### src/rtl/chip8_fb_if.sv
// CHIP-8 framebuffer arbiter bus: CPU pixel port, scanout port, clear control and RAM port.
// The slave modport is the arbiter; the master modport is its environment (requesters plus RAM).
interface chip8_fb_if;
  logic        cpu_req;
  logic [10:0] cpu_addr;
  logic        cpu_flip;
  logic        cpu_ack;
  logic        cpu_val;
  logic        scan_req;
  logic [10:0] scan_addr;
  logic        scan_ack;
  logic        scan_data;
  logic        clr_start;
  logic        clr_busy;
  logic [10:0] ram_addr;
  logic        ram_we;
  logic        ram_wdata;
  logic        ram_rdata;

  modport slave (
    input  cpu_req, cpu_addr, cpu_flip, scan_req, scan_addr, clr_start, ram_rdata,
    output cpu_ack, cpu_val, scan_ack, scan_data, clr_busy, ram_addr, ram_we, ram_wdata
  );

  modport master (
    output cpu_req, cpu_addr, cpu_flip, scan_req, scan_addr, clr_start, ram_rdata,
    input  cpu_ack, cpu_val, scan_ack, scan_data, clr_busy, ram_addr, ram_we, ram_wdata
  );
endinterface

### src/rtl/chip8_fb_arbiter.sv
// CHIP-8 framebuffer arbiter: CPU read/XOR-flip, scanout read and full-screen clear on one 1-bit RAM.
// Define CHIP8_FB_SCAN_FAIR_EN for round-robin CPU/scan arbitration (default: CPU has strict priority).
module chip8_fb_arbiter #(
  parameter int FB_PIXELS = 2048
) (
  input  logic      clk,
  input  logic      reset,
  chip8_fb_if.slave bus
);
  localparam int AW = 11;
  localparam logic [AW-1:0] LAST_ADDR = AW'(FB_PIXELS - 1);

  typedef enum logic [2:0] {
    IDLE    = 3'd0,
    CPU_RD  = 3'd1,
    CPU_WR  = 3'd2,
    SCAN_RD = 3'd3,
    CLEAR   = 3'd4
  } state_t;

  state_t        state_q, state_d;
  logic [AW-1:0] addr_q, addr_d;
  logic          flip_q, flip_d;
  logic [AW-1:0] cnt_q, cnt_d;
  logic          clr_pend_q, clr_pend_d;
  logic          scan_ack_q, scan_ack_d;
`ifdef CHIP8_FB_SCAN_FAIR_EN
  logic          last_cpu_q, last_cpu_d;
`endif

  logic scan_want;
  logic cpu_win;
  logic scan_win;
  logic clr_go;

  // Arbitration and next-state logic.
  always_comb begin
    state_d    = state_q;
    addr_d     = addr_q;
    flip_d     = flip_q;
    cnt_d      = cnt_q;
    clr_pend_d = clr_pend_q;
    scan_ack_d = 1'b0;
    clr_go     = clr_pend_q | bus.clr_start;
    // A scan request still high in its own ack cycle is the old request, not a new one.
    scan_want  = bus.scan_req & ~scan_ack_q;
`ifdef CHIP8_FB_SCAN_FAIR_EN
    last_cpu_d = last_cpu_q;
    cpu_win    = bus.cpu_req & (~scan_want | ~last_cpu_q);
`else
    cpu_win    = bus.cpu_req;
`endif
    scan_win   = scan_want & ~cpu_win;

    case (state_q)
      IDLE: begin
        if (clr_go) begin
          state_d    = CLEAR;
          clr_pend_d = 1'b0;
          cnt_d      = '0;
        end else if (cpu_win) begin
          state_d = CPU_RD;
          addr_d  = bus.cpu_addr;
          flip_d  = bus.cpu_flip;
`ifdef CHIP8_FB_SCAN_FAIR_EN
          last_cpu_d = 1'b1;
`endif
        end else if (scan_win) begin
          state_d = SCAN_RD;
          addr_d  = bus.scan_addr;
`ifdef CHIP8_FB_SCAN_FAIR_EN
          last_cpu_d = 1'b0;
`endif
        end else begin
          state_d = IDLE;
        end
      end
      CPU_RD: begin
        state_d    = CPU_WR;
        clr_pend_d = clr_go;
      end
      CPU_WR: begin
        if (clr_go) begin
          state_d    = CLEAR;
          clr_pend_d = 1'b0;
          cnt_d      = '0;
        end else begin
          state_d = IDLE;
        end
      end
      SCAN_RD: begin
        state_d    = IDLE;
        scan_ack_d = 1'b1;
        clr_pend_d = clr_go;
      end
      CLEAR: begin
        if (cnt_q == LAST_ADDR) begin
          state_d = IDLE;
          cnt_d   = '0;
        end else begin
          cnt_d = cnt_q + 11'd1;
        end
      end
      default: begin
        state_d = IDLE;
      end
    endcase
  end

  // State and latched-request registers.
  always_ff @(posedge clk) begin
    if (reset) begin
      state_q    <= IDLE;
      addr_q     <= 11'd0;
      flip_q     <= 1'b0;
      cnt_q      <= 11'd0;
      clr_pend_q <= 1'b0;
      scan_ack_q <= 1'b0;
`ifdef CHIP8_FB_SCAN_FAIR_EN
      last_cpu_q <= 1'b0;
`endif
    end else begin
      state_q    <= state_d;
      addr_q     <= addr_d;
      flip_q     <= flip_d;
      cnt_q      <= cnt_d;
      clr_pend_q <= clr_pend_d;
      scan_ack_q <= scan_ack_d;
`ifdef CHIP8_FB_SCAN_FAIR_EN
      last_cpu_q <= last_cpu_d;
`endif
    end
  end

  // RAM port and handshake outputs; reset forces everything quiet in the same cycle.
  always_comb begin
    bus.cpu_ack   = 1'b0;
    bus.cpu_val   = 1'b0;
    bus.scan_ack  = 1'b0;
    bus.scan_data = 1'b0;
    bus.clr_busy  = 1'b0;
    bus.ram_addr  = 11'd0;
    bus.ram_we    = 1'b0;
    bus.ram_wdata = 1'b0;
    if (reset) begin
      bus.ram_we = 1'b0;
    end else begin
      case (state_q)
        CPU_RD, SCAN_RD: begin
          bus.ram_addr = addr_q;
        end
        CPU_WR: begin
          bus.cpu_ack   = 1'b1;
          bus.cpu_val   = bus.ram_rdata;
          bus.ram_addr  = addr_q;
          bus.ram_we    = flip_q;
          bus.ram_wdata = flip_q & ~bus.ram_rdata;
        end
        CLEAR: begin
          bus.ram_addr = cnt_q;
          bus.ram_we   = 1'b1;
        end
        default: begin
          bus.ram_addr = 11'd0;
        end
      endcase
      bus.scan_ack  = scan_ack_q;
      bus.scan_data = scan_ack_q & bus.ram_rdata;
      bus.clr_busy  = (state_q == CLEAR) | clr_pend_q;
    end
  end
endmodule
### src/flat_wrapper.sv
// flat-port wrapper written by rule: the top's interface ports become plain ports
module chip8_fb_arbiter_flat 
#(
  parameter int FB_PIXELS = 2048
)
  (clk, reset, bus_cpu_req, bus_cpu_addr, bus_cpu_flip, bus_scan_req, bus_scan_addr, bus_clr_start, bus_ram_rdata, bus_cpu_ack, bus_cpu_val, bus_scan_ack, bus_scan_data, bus_clr_busy, bus_ram_addr, bus_ram_we, bus_ram_wdata);
  chip8_fb_if bus_i ();
  input  logic clk;
  input  logic reset;
  input wire logic [$bits(bus_i.cpu_req)-1:0] bus_cpu_req;
  input wire logic [$bits(bus_i.cpu_addr)-1:0] bus_cpu_addr;
  input wire logic [$bits(bus_i.cpu_flip)-1:0] bus_cpu_flip;
  input wire logic [$bits(bus_i.scan_req)-1:0] bus_scan_req;
  input wire logic [$bits(bus_i.scan_addr)-1:0] bus_scan_addr;
  input wire logic [$bits(bus_i.clr_start)-1:0] bus_clr_start;
  input wire logic [$bits(bus_i.ram_rdata)-1:0] bus_ram_rdata;
  output wire logic [$bits(bus_i.cpu_ack)-1:0] bus_cpu_ack;
  output wire logic [$bits(bus_i.cpu_val)-1:0] bus_cpu_val;
  output wire logic [$bits(bus_i.scan_ack)-1:0] bus_scan_ack;
  output wire logic [$bits(bus_i.scan_data)-1:0] bus_scan_data;
  output wire logic [$bits(bus_i.clr_busy)-1:0] bus_clr_busy;
  output wire logic [$bits(bus_i.ram_addr)-1:0] bus_ram_addr;
  output wire logic [$bits(bus_i.ram_we)-1:0] bus_ram_we;
  output wire logic [$bits(bus_i.ram_wdata)-1:0] bus_ram_wdata;
  assign bus_i.cpu_req = bus_cpu_req;
  assign bus_i.cpu_addr = bus_cpu_addr;
  assign bus_i.cpu_flip = bus_cpu_flip;
  assign bus_i.scan_req = bus_scan_req;
  assign bus_i.scan_addr = bus_scan_addr;
  assign bus_i.clr_start = bus_clr_start;
  assign bus_i.ram_rdata = bus_ram_rdata;
  assign bus_cpu_ack = bus_i.cpu_ack;
  assign bus_cpu_val = bus_i.cpu_val;
  assign bus_scan_ack = bus_i.scan_ack;
  assign bus_scan_data = bus_i.scan_data;
  assign bus_clr_busy = bus_i.clr_busy;
  assign bus_ram_addr = bus_i.ram_addr;
  assign bus_ram_we = bus_i.ram_we;
  assign bus_ram_wdata = bus_i.ram_wdata;
  chip8_fb_arbiter #(.FB_PIXELS(FB_PIXELS)) u_core (.clk(clk), .reset(reset), .bus(bus_i));
endmodule
### config.mk
export PLATFORM = ihp-sg13g2
export DESIGN_NAME = chip8_fb_arbiter_flat
export DESIGN_NICKNAME = d
export VERILOG_FILES = /design/src/rtl/chip8_fb_if.sv /design/src/rtl/chip8_fb_arbiter.sv /design/src/flat_wrapper.sv
export SDC_FILE = /design/constraint.sdc
export NUM_CORES = 1
export LEC_CHECK = 0
export ABC_AREA = 1
export BUFFER_PORTS_ARGS = -buffer_cell sg13g2_buf_2
export CAP_MARGIN = 20
export CORE_ASPECT_RATIO = 1.5
export CORE_MARGIN = 22
export CORE_UTILIZATION = 45
export CTS_BUF_LIST = sg13g2_buf_8
export DETAILED_ROUTE_END_ITERATION = 7
export PLACE_DENSITY = 0.72
export SYNTH_ARGS = -nofsm -noshare
export SYNTH_HDL_FRONTEND = slang
export SYNTH_SLANG_ARGS = --single-unit
export TNS_END_PERCENT = 50
### constraint.sdc
create_clock -name clk -period 1.5 [get_ports clk]
set_input_delay 0.15 -clock clk [delete_from_list [all_inputs] [get_ports clk]]
set_output_delay 0.15 -clock clk [all_outputs]
set_load 0.01 [all_outputs]
=== Word-level counts from Yosys, hierarchy flattened ===
Index checks and enable logic that the tools add are counted.

* Flip-flop bits (word level): 28
* Bits in latches: 0
* RAM bits: 0
* Memory bits (read-only): 0
* Bits of input ports: 29
* Memories: 0

* Add/subtract/negate cells: 1
* $mul: 0
* Divide/modulo/power cells: 0
* Magnitude comparators: 0
* Equal/unequal tests: 7
* Shifts and indexed selects: 0
* Multiplexer cells: 27
* Bitwise operators: 10
* Reductions and logical operators: 11

{| class="wikitable"
|+ Operator list
! kind !! number
|-
| 11-bit two-way mux || 5
|-
| 11-bit one-hot mux with 2 select lines || 2
|-
| 1-bit two-way mux || 12
|-
| 3-bit two-way mux || 4
|-
| 3-bit one-hot mux with 4 select lines || 1
|-
| 11-bit by 1-bit adder with 11-bit output, second input constant || 1
|-
| 11-bit == test, second input constant || 1
|-
| 3-bit by 2-bit == test with 1-bit output, second input constant || 2
|-
| 3-bit AND reduction || 2
|-
| 2-bit nonzero test || 3
|-
| 1-bit AND || 4
|-
| 2-bit by 1-bit inequality test with 1-bit output, second input constant || 2
|-
| 1-bit inverter || 4
|-
| 1-bit one-hot mux with 2 select lines || 2
|-
| 2-bit AND reduction || 2
|-
| 2-bit OR reduction || 2
|-
| 3-bit by 1-bit == test with 1-bit output, second input constant || 1
|-
| 3-bit == test, second input constant || 1
|-
| 3-bit logical NOT || 1
|-
| 3-bit OR reduction || 1
|-
| 2-bit two-way mux || 1
|-
| 1-bit bitwise OR || 2
|}

=== Logic depth before layout (Yosys ltp) ===
Gate-level depths: netlist of run 1.

* Word-level depth: 7
* Depth in mapped cells: 8

=== Worst setup path before layout of run 1 ===
OpenSTA, ideal clock, no wires.

* Path type: register to register
* From: reg u_core.cnt_q[0]
* To: reg u_core.cnt_q[9]
* Library setup time: 0.121 ns
* Arrival: 0.945 ns
* Required time: 1.379 ns
* Slack: 0.435 ns
* Cell stages (with the launch flop): 9
* Path buffers: 0
* Clock period less this slack: 1.065 ns
* Path through: dfrbpq_1 > nand2_2 > nor3_2 > nand4_1 > nor2_2 > nand2_2 > nor2_2 > o21ai_1 > nor2_1

* Word-level cells in the longest chain between the ends: 3
* Elaborated cells between the ends (all ways): 4

{| class="wikitable"
|+ RTL lines
! item !! line !! text
|-
| start: declaration || chip8_fb_arbiter.sv:24 || <nowiki>logic [AW-1:0] cnt_q, cnt_d;</nowiki>
|-
| start signal: assignment || chip8_fb_arbiter.sv:126 || <nowiki>cnt_q <= cnt_d;</nowiki>
|-
| 11-bit by 1-bit adder with 11-bit output / 11-bit == test (equally long branches) || chip8_fb_arbiter.sv:101, chip8_fb_arbiter.sv:97 ||
|-
| 11-bit two-way mux (*) || chip8_fb_arbiter.sv:97 || <nowiki>if (cnt_q == LAST_ADDR) begin</nowiki>
|-
| 11-bit one-hot mux with 2 select lines (*) || chip8_fb_arbiter.sv:55 || <nowiki>case (state_q)</nowiki>
|}

Every way passes the cells marked *; elsewhere a longest branch is shown, timed or not.
A chain may end at the register's enable or synchronous reset.

=== Worst setup path in the final report of run 1 ===
* From: reg u_core.state_q[0]
* To: out bus_ram_addr[4]

* Word-level cells in the longest chain between the ends: 4
* Elaborated cells between the ends (all ways): 7

{| class="wikitable"
|+ RTL lines
! item !! line !! text
|-
| start: declaration || chip8_fb_arbiter.sv:21 || <nowiki>state_t state_q, state_d;</nowiki>
|-
| start signal: assignment || chip8_fb_arbiter.sv:123 || <nowiki>state_q <= state_d;</nowiki>
|-
| 3-bit by 1-bit == test with 1-bit output / 3-bit by 2-bit == test with 1-bit output (equally long branches) || chip8_fb_arbiter.sv:148 || <nowiki>case (state_q)</nowiki>
|-
| 3-bit OR reduction (no source line) || n/a ||
|-
| 11-bit one-hot mux with 2 select lines (*) || chip8_fb_arbiter.sv:148 ||
|-
| 11-bit two-way mux (*) || chip8_fb_arbiter.sv:145 || <nowiki>if (reset) begin</nowiki>
|-
| end: declaration || flat_wrapper.sv:22 || <nowiki>output wire logic [$bits(bus_i.ram_addr)-1:0] bus_ram_addr;</nowiki>
|}

Marked as above.

==> results of run 1 <==
## area by class of cell
type	instances	area share [%]
sequential	28	37.8
multi-input combinational	138	35.8
timing repair buffer	61	14.5
tie	28	5.59
clock buffer	5	3.25
inverter	20	3.15
## worst max-delay path: cells and delay by family, from the launching register on
kind / cells / cell delay, ns
buffers and inverters: 3 / 0.44
flip-flops: 1 / 0.21
AO/OA/AOI/OAI: 1 / 0.09
AND/OR/NAND/NOR: 3 / 0.30
## Yosys cell counts (all sizes together) (2+ instances only)
cell type / count
nand3: 4
buf: 10
nor3: 9
nor2: 25
nand4: 2
nand2b: 2
mux2: 4
o21ai: 20
a22oi: 11
a21oi: 36
dfrbpq: 28
and2: 2
and3: 2
nor2b: 7
inv: 20
nand2: 13
## through the flow
step,hold WS (ns),cell area (um^2)
global placement,0.284,3510
finish,0.185,3630
floorplan,0.265,3070
CTS,0.179,3630
global route,0.184,3630
detailed placement,0.284,3510
## path summary, 6_finish.rpt
path,to,from,depth (start not counted)
worst max-delay path,bus_ram_addr[4],u_core.state_q[0],7
worst min-delay path,u_core.state_q[1],reset,2
worst max register to register,u_core.cnt_q[10],u_core.cnt_q[0],8
worst min register to register,u_core.addr_q[9],u_core.addr_q[9],2
## cell families after synthesis
logic type      Yosys count
compound gates           68
simple gates             66
buf+inv                  30
flops                    28
mux                       4
other cells               1
## per-layer routing
layer	vias up	global-route usage (%)	routed length [um]
Metal1	839	-	-
Metal3	20	8.21	2490
Metal5	-	0	0
Metal4	0	0	159
Metal2	668	16.2	3480
## where the power goes
part | switching (mW) | internal, mW
clock network | 0.181 | 0.247
logic | 0.132 | 0.0801
registers | 0.0243 | 1.07
## state kept, by name, summed over array words and instances (netlist names)
signal,flops
u_core.addr_q,11
u_core.cnt_q,11
u_core.state_q,3
u_core.clr_pend_q,1
u_core.flip_q,1
u_core.scan_ack_q,1
==> results.cfg, run 1 <==
[yosys]
dominantRegCellSynth = dfrbpq_1
synth_seq_area_share_pct = 47.7
yosys.area.top_type = dfrbpq_1
synth-simple-area-share_pct = 20.3
synthTopCellsByArea = dfrbpq_1, a21oi_1, o21ai_1
yosys.cell_types.count = 24
syn_area_um2 = 2870
synth-xor-area-share_pct = 0
synth-compound-area-share_pct = 22.3
synth_top_area_share_pct = 47.7
synth_mux_area_share_pct = 2.53
synthCells = 197
synth_area_per_cell_um2 = 14.6
synth_comb_area_leader = compound AO/OA/AOI/OAI gates
yosys_register_bits = 28
yosysWarnings = 1

[timing]
post-route-period-util_pct = 89.4
fmax_mhz = 746
final-hold-violation-count = 0
tightestPinTransition_ns = 0.264
period_needed_ns = 1.34
rsz0062_at_grt = no
slew_headroom_pct = 89.5
clock-skew-final_ns = 0.00129
drv_fanout = 0
finalSetupViolCount = 0
finalSetupTns_ns = 0
layout_setup_ws_ns = 0.159
maxSlewViolCount = 0

[min_path]
min_path_type = in -> reg

[setup_path]
crit_path_cell_trace = nor2_1 -> nand2_1 -> inv_1 -> buf_1 -> a22oi_1 -> nor2_1 -> buf_2
cp-end-kind = output pin
worstPathRequired_ns = 1.35
crit_arrival_ns = 1.19
crit_top_cell = nor2_1
reg2reg_slack_ns = 0.28
slowest_stage = dfrbpq_1
crit_type = reg -> out
cp_slowest_stage_delay_ns = 0.21
startpoint_type = register
crit_fanout = 8

[floorplan]
core-area_um2 = 6120
die_h_um = 142
rows = 25
taps = 0
die_width_um = 109
die-area_um2 = 15500
io_pins = 47
initial_core_util_pct = 46.9

[power_and_ir_drop]
p_total_mw = 1.74
ir_drop_mv = 4.57
p_leak_nw = 167
powerDensity_nw_per_um2 = 478

[global_routing]
antenna_found_initial = 0
globalRoute.totalOverflow = 0
grt_max_degree = 9
grt_usage_pct = 5.80
grt_pass1_wl_um = 9810
grt_pass1_vias = 1587

[place]
dp_cells = 275
dpl_worst_slack_ns = 0.320
gp_congestion = 0.542
portBuffers = 46
hpwl_um = 5020

[detailed_routing]
avgViaCountPerCell = 5.45
first_pass_iters = 4
route.detailed.drc = 0
dr.first_iter.drc_count = 73
vias = 1527
postRouteAntennaNets = 0
wl_per_cell_um = 21.9
drt_wl_total_um = 6130

[cells_and_area]
drive_gt1_share_pct = 22.9
finish.net_count = 311
nFillCells = 367
layout.cells.most_common = buf_2
n_antenna_cell = 0
multi_input_comb_area_um2 = 1300
ff_latch_area_um2 = 1370
fin_util_pct = 59.3
mostFrequentLayoutCells = buf_2, a21oi_1, dfrbpq_1, tiehi, nor2_1
layoutNonFillerInstCount = 280
syn_to_final_growth_pct = 26.4

[flow_run]
drv_cap = 0

[cts]
cts_hold_buf = 0
postCtsResizedCells = 0
clock_path_buffers = 2
postCtsSetupRepairBufs = 0
clk_latency_ns = 0.14
cts_sinks = 28
root_buffer = buf_8
cts_made_buffers = 5
path_clk_slew_ns = 0.03
htree_levels = 2
cts_tree = built

[outcome]
status = finished clean
No activity file was read; power rests on OpenSTA's default activity.
==> run 2: changes to the inputs <==
==> constraint.sdc (replaced) <==
create_clock -name clk -period 1.28 [get_ports clk]
set_input_delay 0.128 -clock clk [delete_from_list [all_inputs] [get_ports clk]]
set_output_delay 0.128 -clock clk [all_outputs]
set_load 0.01 [all_outputs]
==> results.cfg, run 2 (synthesis results as in run 1) <==
[timing]
whs_ns = 0.163
finalSetupViolCount = 0
rsz0062_at_grt = yes
clock-skew-final_ns = 0.00154
fmax_mhz = 828
post-route-period-util_pct = 94.4
tightestPinTransition_ns = 0.258
period_needed_ns = 1.21
layout_setup_ws_ns = 0.0722
slew_headroom_pct = 89.7
maxSlewViolCount = 0
final-hold-violation-count = 0
drv_fanout = 0

[detailed_routing]
drt_wl_total_um = 6340
avgViaCountPerCell = 5.42
vias = 1535
wl_per_cell_um = 22.4
route.detailed.drc = 0
dr.first_iter.drc_count = 45
first_pass_iters = 4
postRouteAntennaNets = 0

[place]
dpl_worst_slack_ns = 0.0936
hpwl_um = 5280
portBuffers = 46
postPlaceCellArea_um2 = 3520
gp_congestion = 0.550
dp_cells = 276

[power_and_ir_drop]
combinationalPowerShare_pct = 12.7
sequentialPowerShare_pct = 63.2
internal_power_mw = 1.65
netSwitchingPower_mw = 0.390
ir_drop_mv = 4.28
powerDensity_nw_per_um2 = 555
power.share.clock_pct = 24.1
p_leak_nw = 165
sw_frac_of_total_pct = 19.2

[floorplan]
taps = 0
rows = 25
die_h_um = 142
initial_core_util_pct = 46.9
core-area_um2 = 6120
io_pins = 47
die_width_um = 109
die-area_um2 = 15500

[min_path]
hold_path_startpoint = reset
min_path_type = in -> reg
hold_depth = 2
holdPathEnd = u_core.state_q[1]

[cts]
path_clk_slew_ns = 0.03
clk_latency_ns = 0.14
cts_sinks = 28
htree_levels = 2
cts_tree = built
clock_path_buffers = 2
root_buffer = buf_8
cts_made_buffers = 5

[global_routing]
grt_pass1_vias = 1572
globalRoute.totalOverflow = 0
grt_usage_pct = 5.93
grt_pass1_wl_um = 9990
grt_max_degree = 9
antenna_found_initial = 0

[setup_path]
cp-end-kind = register
crit_fanout = 5
crit_type = reg -> reg
reg2reg_depth = 8
reg2reg_slack_ns = 0.07
r2r_start = u_core.cnt_q[0]
crit_arrival_ns = 1.23
startpoint_type = register
worstPathRequired_ns = 1.30
reg2reg_to = u_core.cnt_q[10]

[outcome]
status = finished clean

[cells_and_area]
layoutNonFillerInstCount = 283
finish.net_count = 314
drive_gt1_share_pct = 24.0
top_regs = u_core.addr_q: 11 flops, u_core.cnt_q: 11 flops, u_core.state_q: 3 flops
nFillCells = 366
layout.cells.most_common = buf_2
n_antenna_cell = 0
fin_area_um2 = 3670
mostFrequentLayoutCells = buf_2, a21oi_1, dfrbpq_1, tiehi, nor2_1
syn_to_final_growth_pct = 27.7

[flow_run]
drv_cap = 0
[run 2: cell count changes in the layout (fill, tap and decap cells not counted), sizes merged]
cell / delta
buf: +3
[run 2: per-stage QoR]
step / TNS (ns) / total power, mW / utilization [%]
floorplan: 0 / 1.45 / -
global placement: 0 / 1.54 / 57.5
detailed placement: 0 / 1.55 / 57.5
CTS: 0 / 2.05 / 59.6
global route: -0.0811 / 2.12 / 59.9
finish: 0 / 2.04 / 59.9
[run 2: routing by layer]
metal / global-route usage [%] / share of wire [%] / wire length, um
Metal2: 16.9 / 58 / 3660
Metal3: 8.12 / 39 / 2490
Metal4: 0 / 2.7 / 173
Metal5: 0 / 0.19 / 12
[run 2: cell type report]
class	instances	area [um^2]	share of cell area (%)
Clock buffer	5	118	3.21
Inverter	20	116	3.17
Multi-Input combinational cell	138	1310	35.7
Sequential cell	28	1370	37.4
Tie cell	28	203	5.54
Timing Repair Buffer	64	550	15.0
[run 2: what timing repair did]
item                                    in CTS  in global routing
endpoints found under the setup margin       2                 19
hold buffers                                 0                  0
resized for setup                            1                  2
setup buffers                                0                  2
pin swaps                                    0                  1
[run 2: critical path, stage by stage (launching register included)]
cell	delay [ns]
dfrbpq_1	0.22
nand2_2	0.09
nor3_2	0.12
nand4_1	0.26
nor3_2	0.16
nand2_2	0.08
nand2b_1	0.05
nand2_1	0.05
a21oi_1	0.07
[run 2: worst max path at each step]
| stage | start | endpoint | depth (start not counted) |
|---|---|---|---|
| after CTS | u_core.state_q[0] | bus_ram_addr[1] | 7 |
| after detailed placement | u_core.cnt_q[0] | u_core.cnt_q[10] | 8 |
| final | u_core.cnt_q[0] | u_core.cnt_q[10] | 8 |
| after global placement | u_core.cnt_q[0] | u_core.state_q[2] | 7 |
| after global routing | u_core.cnt_q[0] | u_core.cnt_q[10] | 8 |
| after floorplan | u_core.cnt_q[0] | u_core.cnt_q[9] | 8 |
[run 2: power by group through the flow]
stage	registers (mW)	logic, mW	clock network [mW]
global route	1.29	0.291	0.535
global placement	1.30	0.246	0
CTS	1.29	0.252	0.507
floorplan	1.29	0.164	0
detailed placement	1.30	0.250	0
finish	1.29	0.259	0.490
